===== src/rtl/jtag_reg_bridge.sv =====
// JTAG user-chain register bridge: a shifted {op, addr, wdata} command issues one bus transfer on Update-DR.
// Optional bus timeout is enabled by defining JTAG_BRIDGE_TIMEOUT_EN.
module jtag_reg_bridge #(
  parameter int unsigned ADDR_W  = 8,
  parameter int unsigned DATA_W  = 32,
  parameter int unsigned TIMEOUT = 64
) (
  input  logic              JTCK,
  input  logic              JRSTN,
  input  logic              JTDI,
  input  logic              JSHIFT,
  input  logic              JUPDATE,
  input  logic              JRTI,
  input  logic              JCE,
  output logic              JTDO,
  output logic              bus_req,
  output logic              bus_we,
  output logic [ADDR_W-1:0] bus_addr,
  output logic [DATA_W-1:0] bus_wdata,
  input  logic              bus_ack,
  input  logic [DATA_W-1:0] bus_rdata
);

  localparam int unsigned SR_W = DATA_W + ADDR_W + 2;

  localparam logic [1:0] OP_NOP   = 2'b00;
  localparam logic [1:0] OP_WRITE = 2'b01;
  localparam logic [1:0] OP_READ  = 2'b10;
  localparam logic [1:0] OP_CLR   = 2'b11;

  typedef enum logic {S_IDLE, S_REQ} state_e;

  state_e            state_q;
  logic [SR_W-1:0]   sr_q;
  logic              sel_q;
  logic              err_q;
  logic              done_q;
  logic [ADDR_W-1:0] last_addr_q;
  logic [DATA_W-1:0] rdata_q;
  logic              req_q;
  logic              we_q;
  logic [ADDR_W-1:0] addr_q;
  logic [DATA_W-1:0] wdata_q;

  // Run-Test/Idle carries no function here.
  logic unused_jrti;
  assign unused_jrti = JRTI;

  logic [1:0]        cmd_op;
  logic [ADDR_W-1:0] cmd_addr;
  logic [DATA_W-1:0] cmd_wdata;
  logic              upd;

  // An update only belongs to this chain if we were shifted since the last one.
  assign cmd_op    = sr_q[SR_W-1 -: 2];
  assign cmd_addr  = sr_q[DATA_W +: ADDR_W];
  assign cmd_wdata = sr_q[DATA_W-1:0];
  assign upd       = JUPDATE && sel_q;

  assign JTDO      = sr_q[0];
  assign bus_req   = req_q;
  assign bus_we    = we_q;
  assign bus_addr  = addr_q;
  assign bus_wdata = wdata_q;

`ifdef JTAG_BRIDGE_TIMEOUT_EN
  localparam int unsigned CNT_W = (TIMEOUT > 2) ? $clog2(TIMEOUT) : 1;
  logic [CNT_W-1:0] cnt_q;
`endif

  always_ff @(posedge JTCK or negedge JRSTN) begin
    if (!JRSTN) begin
      state_q     <= S_IDLE;
      sr_q        <= '0;
      sel_q       <= 1'b0;
      err_q       <= 1'b0;
      done_q      <= 1'b0;
      last_addr_q <= '0;
      rdata_q     <= '0;
      req_q       <= 1'b0;
      we_q        <= 1'b0;
      addr_q      <= '0;
      wdata_q     <= '0;
`ifdef JTAG_BRIDGE_TIMEOUT_EN
      cnt_q       <= '0;
`endif
    end else begin
      if (JCE && JSHIFT) begin
        sr_q  <= {JTDI, sr_q[SR_W-1:1]};
        sel_q <= 1'b1;
      end else if (JCE) begin
        sr_q <= {err_q, done_q, last_addr_q, rdata_q};
      end
      if (upd) sel_q <= 1'b0;

      unique case (state_q)
        S_IDLE: begin
          if (upd) begin
            unique case (cmd_op)
              OP_WRITE, OP_READ: begin
                we_q        <= (cmd_op == OP_WRITE);
                addr_q      <= cmd_addr;
                wdata_q     <= cmd_wdata;
                last_addr_q <= cmd_addr;
                done_q      <= 1'b0;
                req_q       <= 1'b1;
                state_q     <= S_REQ;
`ifdef JTAG_BRIDGE_TIMEOUT_EN
                cnt_q       <= '0;
`endif
              end
              OP_CLR:  err_q <= 1'b0;
              OP_NOP:  ;
              default: ;
            endcase
          end
        end
        S_REQ: begin
          // A new command while busy is an overrun; the transfer in flight continues.
          if (upd) begin
            if (cmd_op == OP_WRITE || cmd_op == OP_READ) err_q <= 1'b1;
            else if (cmd_op == OP_CLR)                   err_q <= 1'b0;
          end
          if (bus_ack) begin
            if (!we_q) rdata_q <= bus_rdata;
            done_q  <= 1'b1;
            req_q   <= 1'b0;
            state_q <= S_IDLE;
          end
`ifdef JTAG_BRIDGE_TIMEOUT_EN
          else if (cnt_q == CNT_W'(TIMEOUT - 1)) begin
            if (!we_q) rdata_q <= '1;
            err_q   <= 1'b1;
            done_q  <= 1'b0;
            req_q   <= 1'b0;
            state_q <= S_IDLE;
          end else begin
            cnt_q <= cnt_q + CNT_W'(1);
          end
`endif
        end
        default: state_q <= S_IDLE;
      endcase
    end
  end

endmodule


===== config.mk =====
export PLATFORM = asap7
export DESIGN_NAME = jtag_reg_bridge
export DESIGN_NICKNAME = d
export VERILOG_FILES = /design/src/rtl/jtag_reg_bridge.sv
export SDC_FILE = /design/constraint.sdc
export NUM_CORES = 1
export LEC_CHECK = 0
export ABC_AREA = 1
export ABC_CLOCK_PERIOD_IN_PS = 395
export BUFFER_PORTS_ARGS = -buffer_cell BUFx2_ASAP7_75t_R
export CAP_MARGIN = 15
export CORE_ASPECT_RATIO = 1.4
export CORE_MARGIN = 1
export CORE_UTILIZATION = 50
export CORNER = TC
export DETAILED_ROUTE_END_ITERATION = 8
export GPL_TIMING_DRIVEN = 1
export PLACE_DENSITY = 0.77
export SLEW_MARGIN = 40
export SYNTH_ARGS = -nofsm -noshare
export SYNTH_HDL_FRONTEND = slang
export SYNTH_SLANG_ARGS = --single-unit
export TNS_END_PERCENT = 20

===== constraint.sdc =====
# times in ps, capacitances in fF
create_clock -name JTCK -period 395 [get_ports JTCK]
set_input_delay 79 -clock JTCK [delete_from_list [all_inputs] [get_ports JTCK]]
set_output_delay 79 -clock JTCK [all_outputs]
set_load 5 [all_outputs]

==> reports/qor.yml, run 1 <==
drt-initial-drc-count: 109
hold_class: "input port to register"
syn2layout_area_growth_pct: 22.85
tightest_slew_ps: 179.4
critical_path.endpoint_type: "register"
die_y_um: 17.24
status: "finished, final reports clean"
vdd_drop_max_uv: 6259
critPathTopFamily: "buffers and inverters"
finalSetupTns_ps: 0
clkPwrFrac: 0.260
final_antenna_net_count: 0
rsz0062_at_grt: "false"
synth.avg_cell_area_um2: 0.1663
final_nets: 737
pin_count: 83
wl_m2_um: 505
internal_power_w: 0.001055
cp_slowest_cell: "DFFASRHQNx1"
grt_usage: 0.08790
postCtsSetupRepairBufs: 0
netlist.top_cell.by_area: "DFFASRHQNx1"
fin_crit_ps: 286.7
p_comb_frac: 0.355
wirelength_mm: 1.526
num_antenna_cells: 0
arrival_ps: 344
overflow: 0
layout-drive-gt1-share: 0.2479
place_congestion: 0.5195
fin_area_um2: 101.9
htree_levels: 4
switching_power_w: 0.0006361
crit_path_max_fanout: 36
num_rows: 56
die_w_um: 12.89
dpl_cell_area_um2: 95.44
yosysTopAreaCellShare: 0.5483
route.m3.wl_um: 824
start_util: 0.5055
drc: 0
floorplan.die_area_um2: 222.2
crit_buf_inv: 2
path_cells: "INVx1 -> AND3x1 -> BUFx3 -> NAND2x1 -> OAI21x1"
multiInputGateArea_um2: 31.55
vias: 5374
power_leakage_nw: 64.52
cts-hold-fix-buffers: 0
synth_cells: 499
grt_pass1_vias: 5131
wire_per_inst_um: 1.856
cts_buffers: 17
clock-sinks: 120
yosys_warnings: 1
maxSlewHeadroom: 0.4395
whs_ps: 10.91
synth_area_um2: 82.96
finClkSkew_ps: 5.358
timing.fmax_mhz: 3488
synth_top_flop_cell: "DFFASRHQNx1"
finalCritPeriodShare: 0.7258
drt_first_pass_iters: 3
synth_commonest_cells: "DFFASRHQNx1, OAI21x1, INVx1"
finalSetupViolations: 0
port_buffers: 81
critPathMaxStageDelay_ps: 73
synth-seq-area-share: 0.5483
crit_required_ps: 452
grt_start_max_net_pins: 53
viasPerCell: 6.538
slew_violations: 0
hold_viol: 0
synth.ff_latch_count: 120
insertion_delay_ps: 84
yosys-top-cells-area: "DFFASRHQNx1, OAI21x1, OAI22x1"
r2r_setup_slack_ps: 108
core-area_um2: 164.1
cap_violations: 0
post-dp-hpwl_mm: 1.038
clk_path_buf_depth: 2
power.total_w: 0.001691
ys_types: 20
async_flop_share: 1.000
power_density_nw_per_um2: 16590
seqCellArea_um2: 45.49
wl_m4_um: 137
criticalPathCategory: "register to register"
start_kind: "register"
grt_pass1_wl_mm: 2.513
tritoncts: "built"
pwr-share-seq: 0.385
sw_frac_of_total: 0.3762
clk_pin_slew_ps: 14
synth_most_common_cell: "DFFASRHQNx1"
postCtsResizedCells: 0
fill_cells: 828
cts-root-buf: "BUFx4"
post-route-util: 0.6210
worst paths after layout:
| kind | startpoint | to | cells past startpoint |
|---|---|---|---|
| min | bus_ack | state_q | 2 |
| max reg2reg | state_q | rdata_q[4] | 5 |
| max in group asynchronous | JRSTN | bus_addr[7] | 2 |
| min reg2reg | rdata_q[27] | rdata_q[27] | 1 |
| min in group asynchronous | JRSTN | bus_wdata[1] | 1 |
| max | state_q | rdata_q[4] | 5 |
metrics by stage:
step / cells / setup WS (ps)
floorplan: 618 / 160.2
global placement: 785 / 93.21
global route: 822 / 98.07
CTS: 820 / 110.5
finish: 822 / 108.3
detailed placement: 788 / 110.3
registers in the layout (all words and copies together) (netlist names), 8 cells and up:
name,count
sr_q,42
bus_wdata,32
rdata_q,32
bus_addr,8
worst register-to-register path: stages (launching register included):
cell and delay, ps:
DFFASRHQNx1 73, INVx1 32, AND3x1 36, BUFx3 68, NAND2x1 38, OAI21x1 15
area by class of cell:
class,instances,area share
clock inverters,2,0.001431
inverters,51,0.02232
multi-input cells,290,0.3096
tie cells,120,0.05150
well taps,112,0.03205
repair buffers,97,0.08040
clock buffers,30,0.05637
flip-flops and latches,120,0.4464
metal layers:
metal | vias up | share of wire | GRT usage
M1 | 1944 | - | -
M2 | 3087 | 0.33 | 0.1835
M3 | 281 | 0.54 | 0.1839
M4 | 62 | 0.090 | 0.02996
M5 | 0 | 0.039 | 0.03365
M6 | 0 | 0 | 0
M7 | - | 0 | 0
cells in the final DEF (no fill, tap or decap):
cell type / synthesis / routed
DFFASRHQNx1: 120 / 120
TIEHIx1: 1 / 120
OAI22x1: 41 / 41
BUFx8: 0 / 5
OA22x2: 1 / 1
OAI21x1: 119 / 119
INVx1: 50 / 50
AND3x1: 1 / 1
AO21x1: 42 / 42
BUFx6f: 1 / 1
BUFx12f: 4 / 1
XNOR2x2: 1 / 1
AOI22x1: 1 / 1
BUFx16f: 0 / 1
BUFx4: 0 / 1
AND2x2: 43 / 43
NOR2x1: 4 / 4
BUFx12: 0 / 2
INVx4: 1 / 1
BUFx2: 27 / 81
NAND2x2: 1 / 1
NAND2x1: 35 / 35
BUFx3: 5 / 11
INVx3: 0 / 2
NAND3x1: 1 / 1
BUFx10: 0 / 24
cell families (layout without fill, tap and decap cells):
logic type             Yosys count  in the layout  synth area share
flip-flops                     120            120            0.5483
AND/OR/NAND/NOR                 85             85           0.09121
AO/OA/AOI/OAI                  204            204            0.2872
other                            1            120         0.0005272
buffers and inverters           88            180           0.07083
XOR/XNOR                         1              1          0.001933
power groups by stage:
stage          logic, W  registers [W]  clock network, W
2_1_floorplan  0.000495       0.000641                 0
3_3_place_gp   0.000588       0.000654                 0
3_5_place_dp   0.000602       0.000657                 0
4_1_cts        0.000603       0.000651          0.000443
5_1_grt        0.000631       0.000660          0.000455
6_report       0.000601       0.000650          0.000440
(Power assumes the default switching activity.)
==> run 2: changes to the inputs <==
--- a/config.mk
+++ b/config.mk
@@ -6,7 +6,7 @@
 export NUM_CORES = 1
 export LEC_CHECK = 0
 export ABC_AREA = 1
-export ABC_CLOCK_PERIOD_IN_PS = 395
+export ABC_CLOCK_PERIOD_IN_PS = 260
 export BUFFER_PORTS_ARGS = -buffer_cell BUFx2_ASAP7_75t_R
 export CAP_MARGIN = 15
 export CORE_ASPECT_RATIO = 1.4
@@ -15,7 +15,7 @@
 export CORNER = TC
 export DETAILED_ROUTE_END_ITERATION = 8
 export GPL_TIMING_DRIVEN = 1
-export PLACE_DENSITY = 0.77
+export PLACE_DENSITY = 0.8
 export SLEW_MARGIN = 40
 export SYNTH_ARGS = -nofsm -noshare
 export SYNTH_HDL_FRONTEND = slang
==> constraint.sdc (replaced) <==
# times in ps, capacitances in fF
create_clock -name JTCK -period 260 [get_ports JTCK]
set_input_delay 52 -clock JTCK [delete_from_list [all_inputs] [get_ports JTCK]]
set_output_delay 52 -clock JTCK [all_outputs]
set_load 5 [all_outputs]
==> run 2 against run 1 <==
Register-to-register slack lost 100 ps. Clock skew shrank 0.14 ps. Worst setup slack lost 100 ps. Sequential share of layout area shrank 0.91 points. Final cell count grew 4.9%. Count of clock-buffer cells in the layout shrank 2. Maximum frequency grew 14%. Critical endpoint is now rdata_q[16]. Sequential cell count is the same. Clock power grew 32%. Worst hold slack lost 4.2 ps.
==> reports/qor.yml, run 2 (synthesis gave the netlist of run 1 again) <==
finalSetupViolations: 0  # unchanged
arrival_ps: 311  # was 344 ps
floorplan.die_area_um2: 222.2  # unchanged
num_rows: 56  # unchanged
finClkSkew_ps: 5.217  # was 5.358 ps
cts_buffers: 17  # unchanged
die_y_um: 17.24  # unchanged
final_antenna_net_count: 0  # unchanged
regMostFlops: "sr_q"  # unchanged
drt-initial-drc-count: 150  # was 109
finalCritPeriodShare: 0.9703  # was 0.7258
clk_path_buf_depth: 2  # unchanged
crit_path_max_fanout: 40  # was 36
power_leakage_nw: 65.70  # was 64.52 nW
place_congestion: 0.5452  # was 0.5195
clock-sinks: 120  # unchanged
viasPerCell: 6.325  # was 6.538
largest_reg_flops: 42  # unchanged
critical_path.endpoint_type: "register"  # unchanged
cp_slowest_cell: "DFFASRHQNx1"  # unchanged
critPathMaxStageDelay_ps: 65  # was 73 ps
grt_pass1_vias: 5280  # was 5131
postCtsSetupRepairBufs: 0  # unchanged
maxSlewHeadroom: 0.6060  # was 0.4395
slew_violations: 0  # unchanged
final_cell_mix: "BUFx2, DFFASRHQNx1, TIEHIx1"  # was DFFASRHQNx1, TIEHIx1, OAI21x1
final_nets: 780  # was 737
r2r_start: "state_q"  # unchanged
fill_cells: 791  # was 828
final_common_cell: "BUFx2"
wirelength_mm: 1.534  # was 1.526 mm
r2r_setup_slack_ps: 8  # was 108 ps
grt_usage: 0.08938  # was 0.08790
tightest_slew_ps: 126.1  # was 179.4 ps
hold_class: "input port to register"  # unchanged
rsz0062_at_grt: "false"  # unchanged
drc: 0  # unchanged
syn2layout_area_growth_pct: 25.40  # was 22.85%
crit_required_ps: 319  # was 452 ps
path_cells: "INVx2 -> AND3x1 -> BUFx8 -> NAND2x1 -> OAI21x1"  # was INVx1 -> AND3x1 -> BUFx3 -> NAND2x1 -> OAI21x1
wire_per_inst_um: 1.780  # was 1.856 um
start_kind: "register"  # unchanged
port_buffers: 81  # unchanged
core-area_um2: 164.1  # unchanged
die_w_um: 12.89  # unchanged
timing.fmax_mhz: 3964  # was 3488 MHz
cp-startpoint: "state_q"  # unchanged
hold_viol: 0  # unchanged
power.total_w: 0.002501  # was 0.001691 W
insertion_delay_ps: 83  # was 84 ps
grt_start_max_net_pins: 46  # was 53
grt_pass1_wl_mm: 2.558  # was 2.513 mm
power_density_nw_per_um2: 24040  # was 16590 nW/um^2
layout-drive-gt1-share: 0.2920  # was 0.2479
start_util: 0.5055  # unchanged
htree_levels: 4  # unchanged
cts-root-buf: "BUFx4"  # unchanged
clk_pin_slew_ps: 14  # about the same
hold_start: "bus_rdata[19]"  # was bus_ack
post-dp-hpwl_mm: 1.059  # was 1.038 mm
pin_count: 83  # unchanged
criticalPathCategory: "register to register"  # unchanged
vias: 5452  # was 5374
fin_crit_ps: 252.3  # was 286.7 ps
status: "finished, final reports clean"  # unchanged
overflow: 0  # unchanged
cap_violations: 0  # unchanged
tritoncts: "built"  # unchanged
finalSetupTns_ps: 0  # unchanged
drt_first_pass_iters: 4  # was 3
vdd_drop_max_uv: 13730  # was 6259 uV
num_antenna_cells: 0  # unchanged
-- run 2: repair_timing --
action / 4_1_cts / 5_1_grt
gates resized for setup: 0 / 4
setup endpoints to repair: 0 / 10
hold buffers: 38 / 0
endpoints found under the hold margin: 64 / 0
-- run 2: worst paths after layout --
path | to | cells past startpoint
max reg2reg | rdata_q[16] | 5
min in group asynchronous | done_q | 3
max | rdata_q[16] | 5
max in group asynchronous | bus_wdata[15] | 4
min reg2reg | rdata_q[19] | 1
min | rdata_q[19] | 4
-- run 2: through the flow --
stage,utilization,hold WS [ps],instance area (um^2),cells,setup WS (ps)
final,0.6339,6.751,104.0,862,7.716
after CTS,0.6334,4.340,104.0,862,2.899
after detailed placement,0.5860,56.02,96.17,795,23.57
after floorplan,-,30.84,88.17,618,25.24
after global routing,0.6339,3.241,104.0,862,0.8796
after global placement,0.5860,55.46,96.17,795,26.52
-- run 2: worst max-delay path, delay by kind of cell, from the launching register on --
family	cells	cell delay [ps]
DFF	1	65
AOI/OAI and AO/OA	1	12
buffers and inverters	2	56
and+or+nand+nor	2	58
-- run 2: metal layers --
layer / up-vias / GRT usage / wire length, um
M1: 2027 / - / -
M2: 3042 / 0.1839 / 474
M3: 320 / 0.1914 / 850
M4: 63 / 0.02960 / 156
M5: 0 / 0.03238 / 52
M6: 0 / 0 / 0
M7: - / 0 / 0
-- run 2: where the power goes --
group          leakage (nW)  internal [W]  switching (W)
Combinational          38.1      0.000331       0.000598
Sequential             20.4      0.000831       0.000158
Clock                  7.19      0.000380       0.000203
Total                  65.7       0.00154       0.000959
-- run 2: layout make-up --
type	instances	area [um^2]	area share
repair buffers	140	11.14	0.1071
inverters	51	2.318	0.02228
tie cells	120	5.249	0.05046
clock inverters	1	0.07290	0.0007008
clock buffers	28	4.943	0.04751
flip-flops and latches	120	45.49	0.4373
well taps	112	3.266	0.03139
multi-input cells	290	31.55	0.3033
==> run 3: changes to the inputs <==
--- a/config.mk
+++ b/config.mk
@@ -5,7 +5,6 @@
 export SDC_FILE = /design/constraint.sdc
 export NUM_CORES = 1
 export LEC_CHECK = 0
-export ABC_AREA = 1
 export ABC_CLOCK_PERIOD_IN_PS = 260
 export BUFFER_PORTS_ARGS = -buffer_cell BUFx2_ASAP7_75t_R
 export CAP_MARGIN = 15
==> constraint.sdc (replaced) <==
# times in ps, capacitances in fF
create_clock -name JTCK -period 260 [get_ports JTCK]
set_input_delay 52 -clock JTCK [delete_from_list [all_inputs] [get_ports JTCK]]
set_output_delay 52 -clock JTCK [all_outputs]
set_load 1 [all_outputs]
==> run 3 against run 2 <==
Count of clock-buffer cells in the layout decreased by 3. Routed wire length increased by 16%. Clock power increased by 2%. Via count increased by 14%. Critical path depth decreased by 1. First-iteration DRC count increased by 13%. Sequential share of layout area increased by 0.38 points. Maximum frequency increased by 4.0%.
==> reports/qor.yml, run 3 <==
htree_levels: 4  # unchanged
core-area_um2: 164.9  # was 164.1 um^2
power_density_nw_per_um2: 22110  # was 24040 nW/um^2
layout-drive-gt1-share: 0.2923  # was 0.2920
final_cell_mix: "INVx1, DFFASRHQNx1, TIEHIx1"  # was BUFx2, DFFASRHQNx1, TIEHIx1
cts-root-buf: "BUFx4"  # unchanged
path_depth: 4  # was 5
viasPerCell: 6.866  # was 6.325
arrival_ps: 305  # was 311 ps
cap_violations: 0  # unchanged
final_antenna_net_count: 0  # unchanged
clk_path_buf_depth: 2  # unchanged
largest_reg_flops: 42  # unchanged
seqCellArea_um2: 45.49  # unchanged
finalSetupTns_ps: 0  # unchanged
vdd_drop_max_uv: 9485  # was 13730 uV
synth_area_um2: 84.51  # was 82.96 um^2
status: "finished, final reports clean"  # unchanged
finalCritPeriodShare: 0.9328  # was 0.9703
synth.avg_cell_area_um2: 0.1447  # was 0.1663 um^2
pwr-share-seq: 0.409  # was 0.396
hold_viol: 0  # unchanged
floorplan.die_area_um2: 225.7  # was 222.2 um^2
tightest_slew_ps: 123.0  # was 126.1 ps
clk_pin_slew_ps: 15  # was 14 ps
pin_count: 83  # unchanged
wl_m4_um: 212  # was 156 um
drt-initial-drc-count: 169  # was 150
sw_frac_of_total: 0.3012  # was 0.3836
power.total_w: 0.002280  # was 0.002501 W
start_kind: "register"  # unchanged
finClkSkew_ps: 5.983  # was 5.217 ps
syn2layout_area_growth_pct: 22.05  # was 25.40%
min_path_cells: 3  # was 4
num_antenna_cells: 0  # unchanged
clkPwrFrac: 0.260  # was 0.233
finalSetupViolations: 0  # unchanged
insertion_delay_ps: 83  # about the same
overflow: 0  # unchanged
yosys_warnings: 1  # unchanged
synth_top_flop_cell: "DFFASRHQNx1"  # unchanged
critPathTopFamily: "flip-flops"  # unchanged
async_flop_share: 1.000  # unchanged
path_cells: "XOR2x1 -> AND4x1 -> BUFx3 -> OA21x2"  # was INVx2 -> AND3x1 -> BUFx8 -> NAND2x1 -> OAI21x1
wire_per_inst_um: 1.949  # was 1.780 um
place_congestion: 0.5441  # was 0.5452
num_rows: 56  # unchanged
clock-sinks: 120  # unchanged
synth_commonest_cells: "INVx1, DFFASRHQNx1, AO21x1"  # was DFFASRHQNx1, OAI21x1, INVx1
wirelength_mm: 1.772  # was 1.534 mm
vias: 6241  # was 5452
maxSlewHeadroom: 0.6156  # was 0.6060
grt_pass1_vias: 6015  # was 5280
crit_required_ps: 322  # was 319 ps
fin_crit_ps: 242.5  # was 252.3 ps
final_nets: 826  # was 780
die_w_um: 12.99  # was 12.89 um
slew_violations: 0  # unchanged
placed_cells: 873  # was 795
crit_buf_inv: 1  # was 2
drc: 0  # unchanged
netlist.top_cell.by_area: "DFFASRHQNx1"  # unchanged
multiInputGateArea_um2: 28.99  # was 31.55 um^2
cts_buffers: 17  # unchanged
grt_usage: 0.09851  # was 0.08938
regMostFlops: "sr_q"  # unchanged
critical_path.endpoint_type: "register"  # unchanged
critPathMaxStageDelay_ps: 78  # was 65 ps
synth-seq-area-share: 0.5383  # was 0.5483
grt_start_max_net_pins: 51  # was 46
port_buffers: 81  # unchanged
cp_slowest_cell: "DFFASRHQNx1"  # unchanged
route.m3.wl_um: 953  # was 850 um
criticalPathCategory: "register to register"  # unchanged
grt_pass1_wl_mm: 2.877  # was 2.558 mm
ys_types: 20  # unchanged
drt_first_pass_iters: 3  # was 4
highest_layer: "M5"  # unchanged
hold_class: "input port to register"  # unchanged
fin_cells: 909  # was 862
synth.ff_latch_count: 120  # unchanged
internal_power_w: 0.001594  # was 0.001541 W
synth_most_common_cell: "INVx1"  # was DFFASRHQNx1
yosys-top-cells-area: "DFFASRHQNx1, AO21x1, INVx1"  # was DFFASRHQNx1, OAI21x1, OAI22x1
switching_power_w: 0.0006867  # was 0.0009592 W
tritoncts: "built"  # unchanged
die_y_um: 17.38  # was 17.24 um
p_comb_frac: 0.331  # was 0.371
start_util: 0.5124  # was 0.5055
rsz0062_at_grt: "false"  # unchanged
timing.fmax_mhz: 4123  # was 3964 MHz
rr_worst_depth: 4  # was 5
yosysTopAreaCellShare: 0.5383  # was 0.5483
power_leakage_nw: 66.09  # was 65.70 nW
crit_path_max_fanout: 20  # was 40
fill_cells: 807  # was 791
wl_m2_um: 549  # was 474 um
synth_cells: 584  # was 499
post-dp-hpwl_mm: 1.204  # was 1.059 mm
-- run 3: layout make-up --
| class | count | area share |
|---|---|---|
| tie | 120 | 0.05089 |
| sequential | 120 | 0.4411 |
| clock buffer | 25 | 0.04538 |
| multi-input combinational | 288 | 0.2810 |
| inverter | 122 | 0.05202 |
| clock inverter | 5 | 0.003817 |
| tap | 112 | 0.03167 |
| timing repair buffer | 117 | 0.09415 |
-- run 3: worst paths after layout --
check,to,slack (ps),start
min reg2reg,done_q,60,done_q
max in group asynchronous,sr_q[9],154,JRSTN
min in group asynchronous,sr_q[35],12,JRSTN
max,bus_wdata[30],17,sr_q[40]
min,rdata_q[24],3,bus_rdata[24]
max reg2reg,bus_wdata[30],17,sr_q[40]
-- run 3: logic make-up (layout without fill, tap and decap cells) --
family,count (synthesis),after routing,synth area share
other,1,120,0.0005176
AO/OA/AOI/OAI,163,163,0.1913
flip-flops,120,120,0.5383
XOR/XNOR,2,2,0.004141
buffers and inverters,175,269,0.1182
AND/OR/NAND/NOR,123,123,0.1475
-- run 3: layer usage --
layer / track usage / up-vias
M7: 0 / -
M6: 0 / 0
M5: 0.03043 / 0
M4: 0.02651 / 64
M3: 0.2135 / 500
M2: 0.2103 / 3409
M1: - / 2268
-- run 3: through the flow --
stage                     setup slack, ps  hold slack, ps  utilization  instance area (um^2)
final                               17.47           2.931       0.6254                 103.1
after global routing                9.898          0.1650       0.6254                 103.1
after CTS                           8.143           1.753       0.6240                 102.9
after detailed placement            12.15           59.80       0.5915                 97.55
after global placement              18.14           57.54       0.5915                 97.55
after floorplan                     38.71           30.84            -                 89.71
-- run 3: power by group through the flow --
stage | Clock, W | Sequential [W] | Combinational, W
floorplan | 0 | 0.000929 | 0.000574
global placement | 0 | 0.000940 | 0.000736
detailed placement | 0 | 0.000944 | 0.000745
CTS | 0.000594 | 0.000934 | 0.000753
global route | 0.000612 | 0.000942 | 0.000796
finish | 0.000593 | 0.000932 | 0.000755
-- run 3: tightest hold or removal path: stages --
cell	delay, ps
BUFx2	15
AND4x1	16
AO21x1	17
-- run 3: repair_timing --
| action | 4_1_cts | 5_1_grt |
|---|---|---|
| hold buffers | 4 | 1 |
| setup endpoints to repair | 0 | 2 |
| gates resized for setup | 0 | 0 |
| hold endpoints to repair | 32 | 1 |
| setup buffers | 0 | 1 |
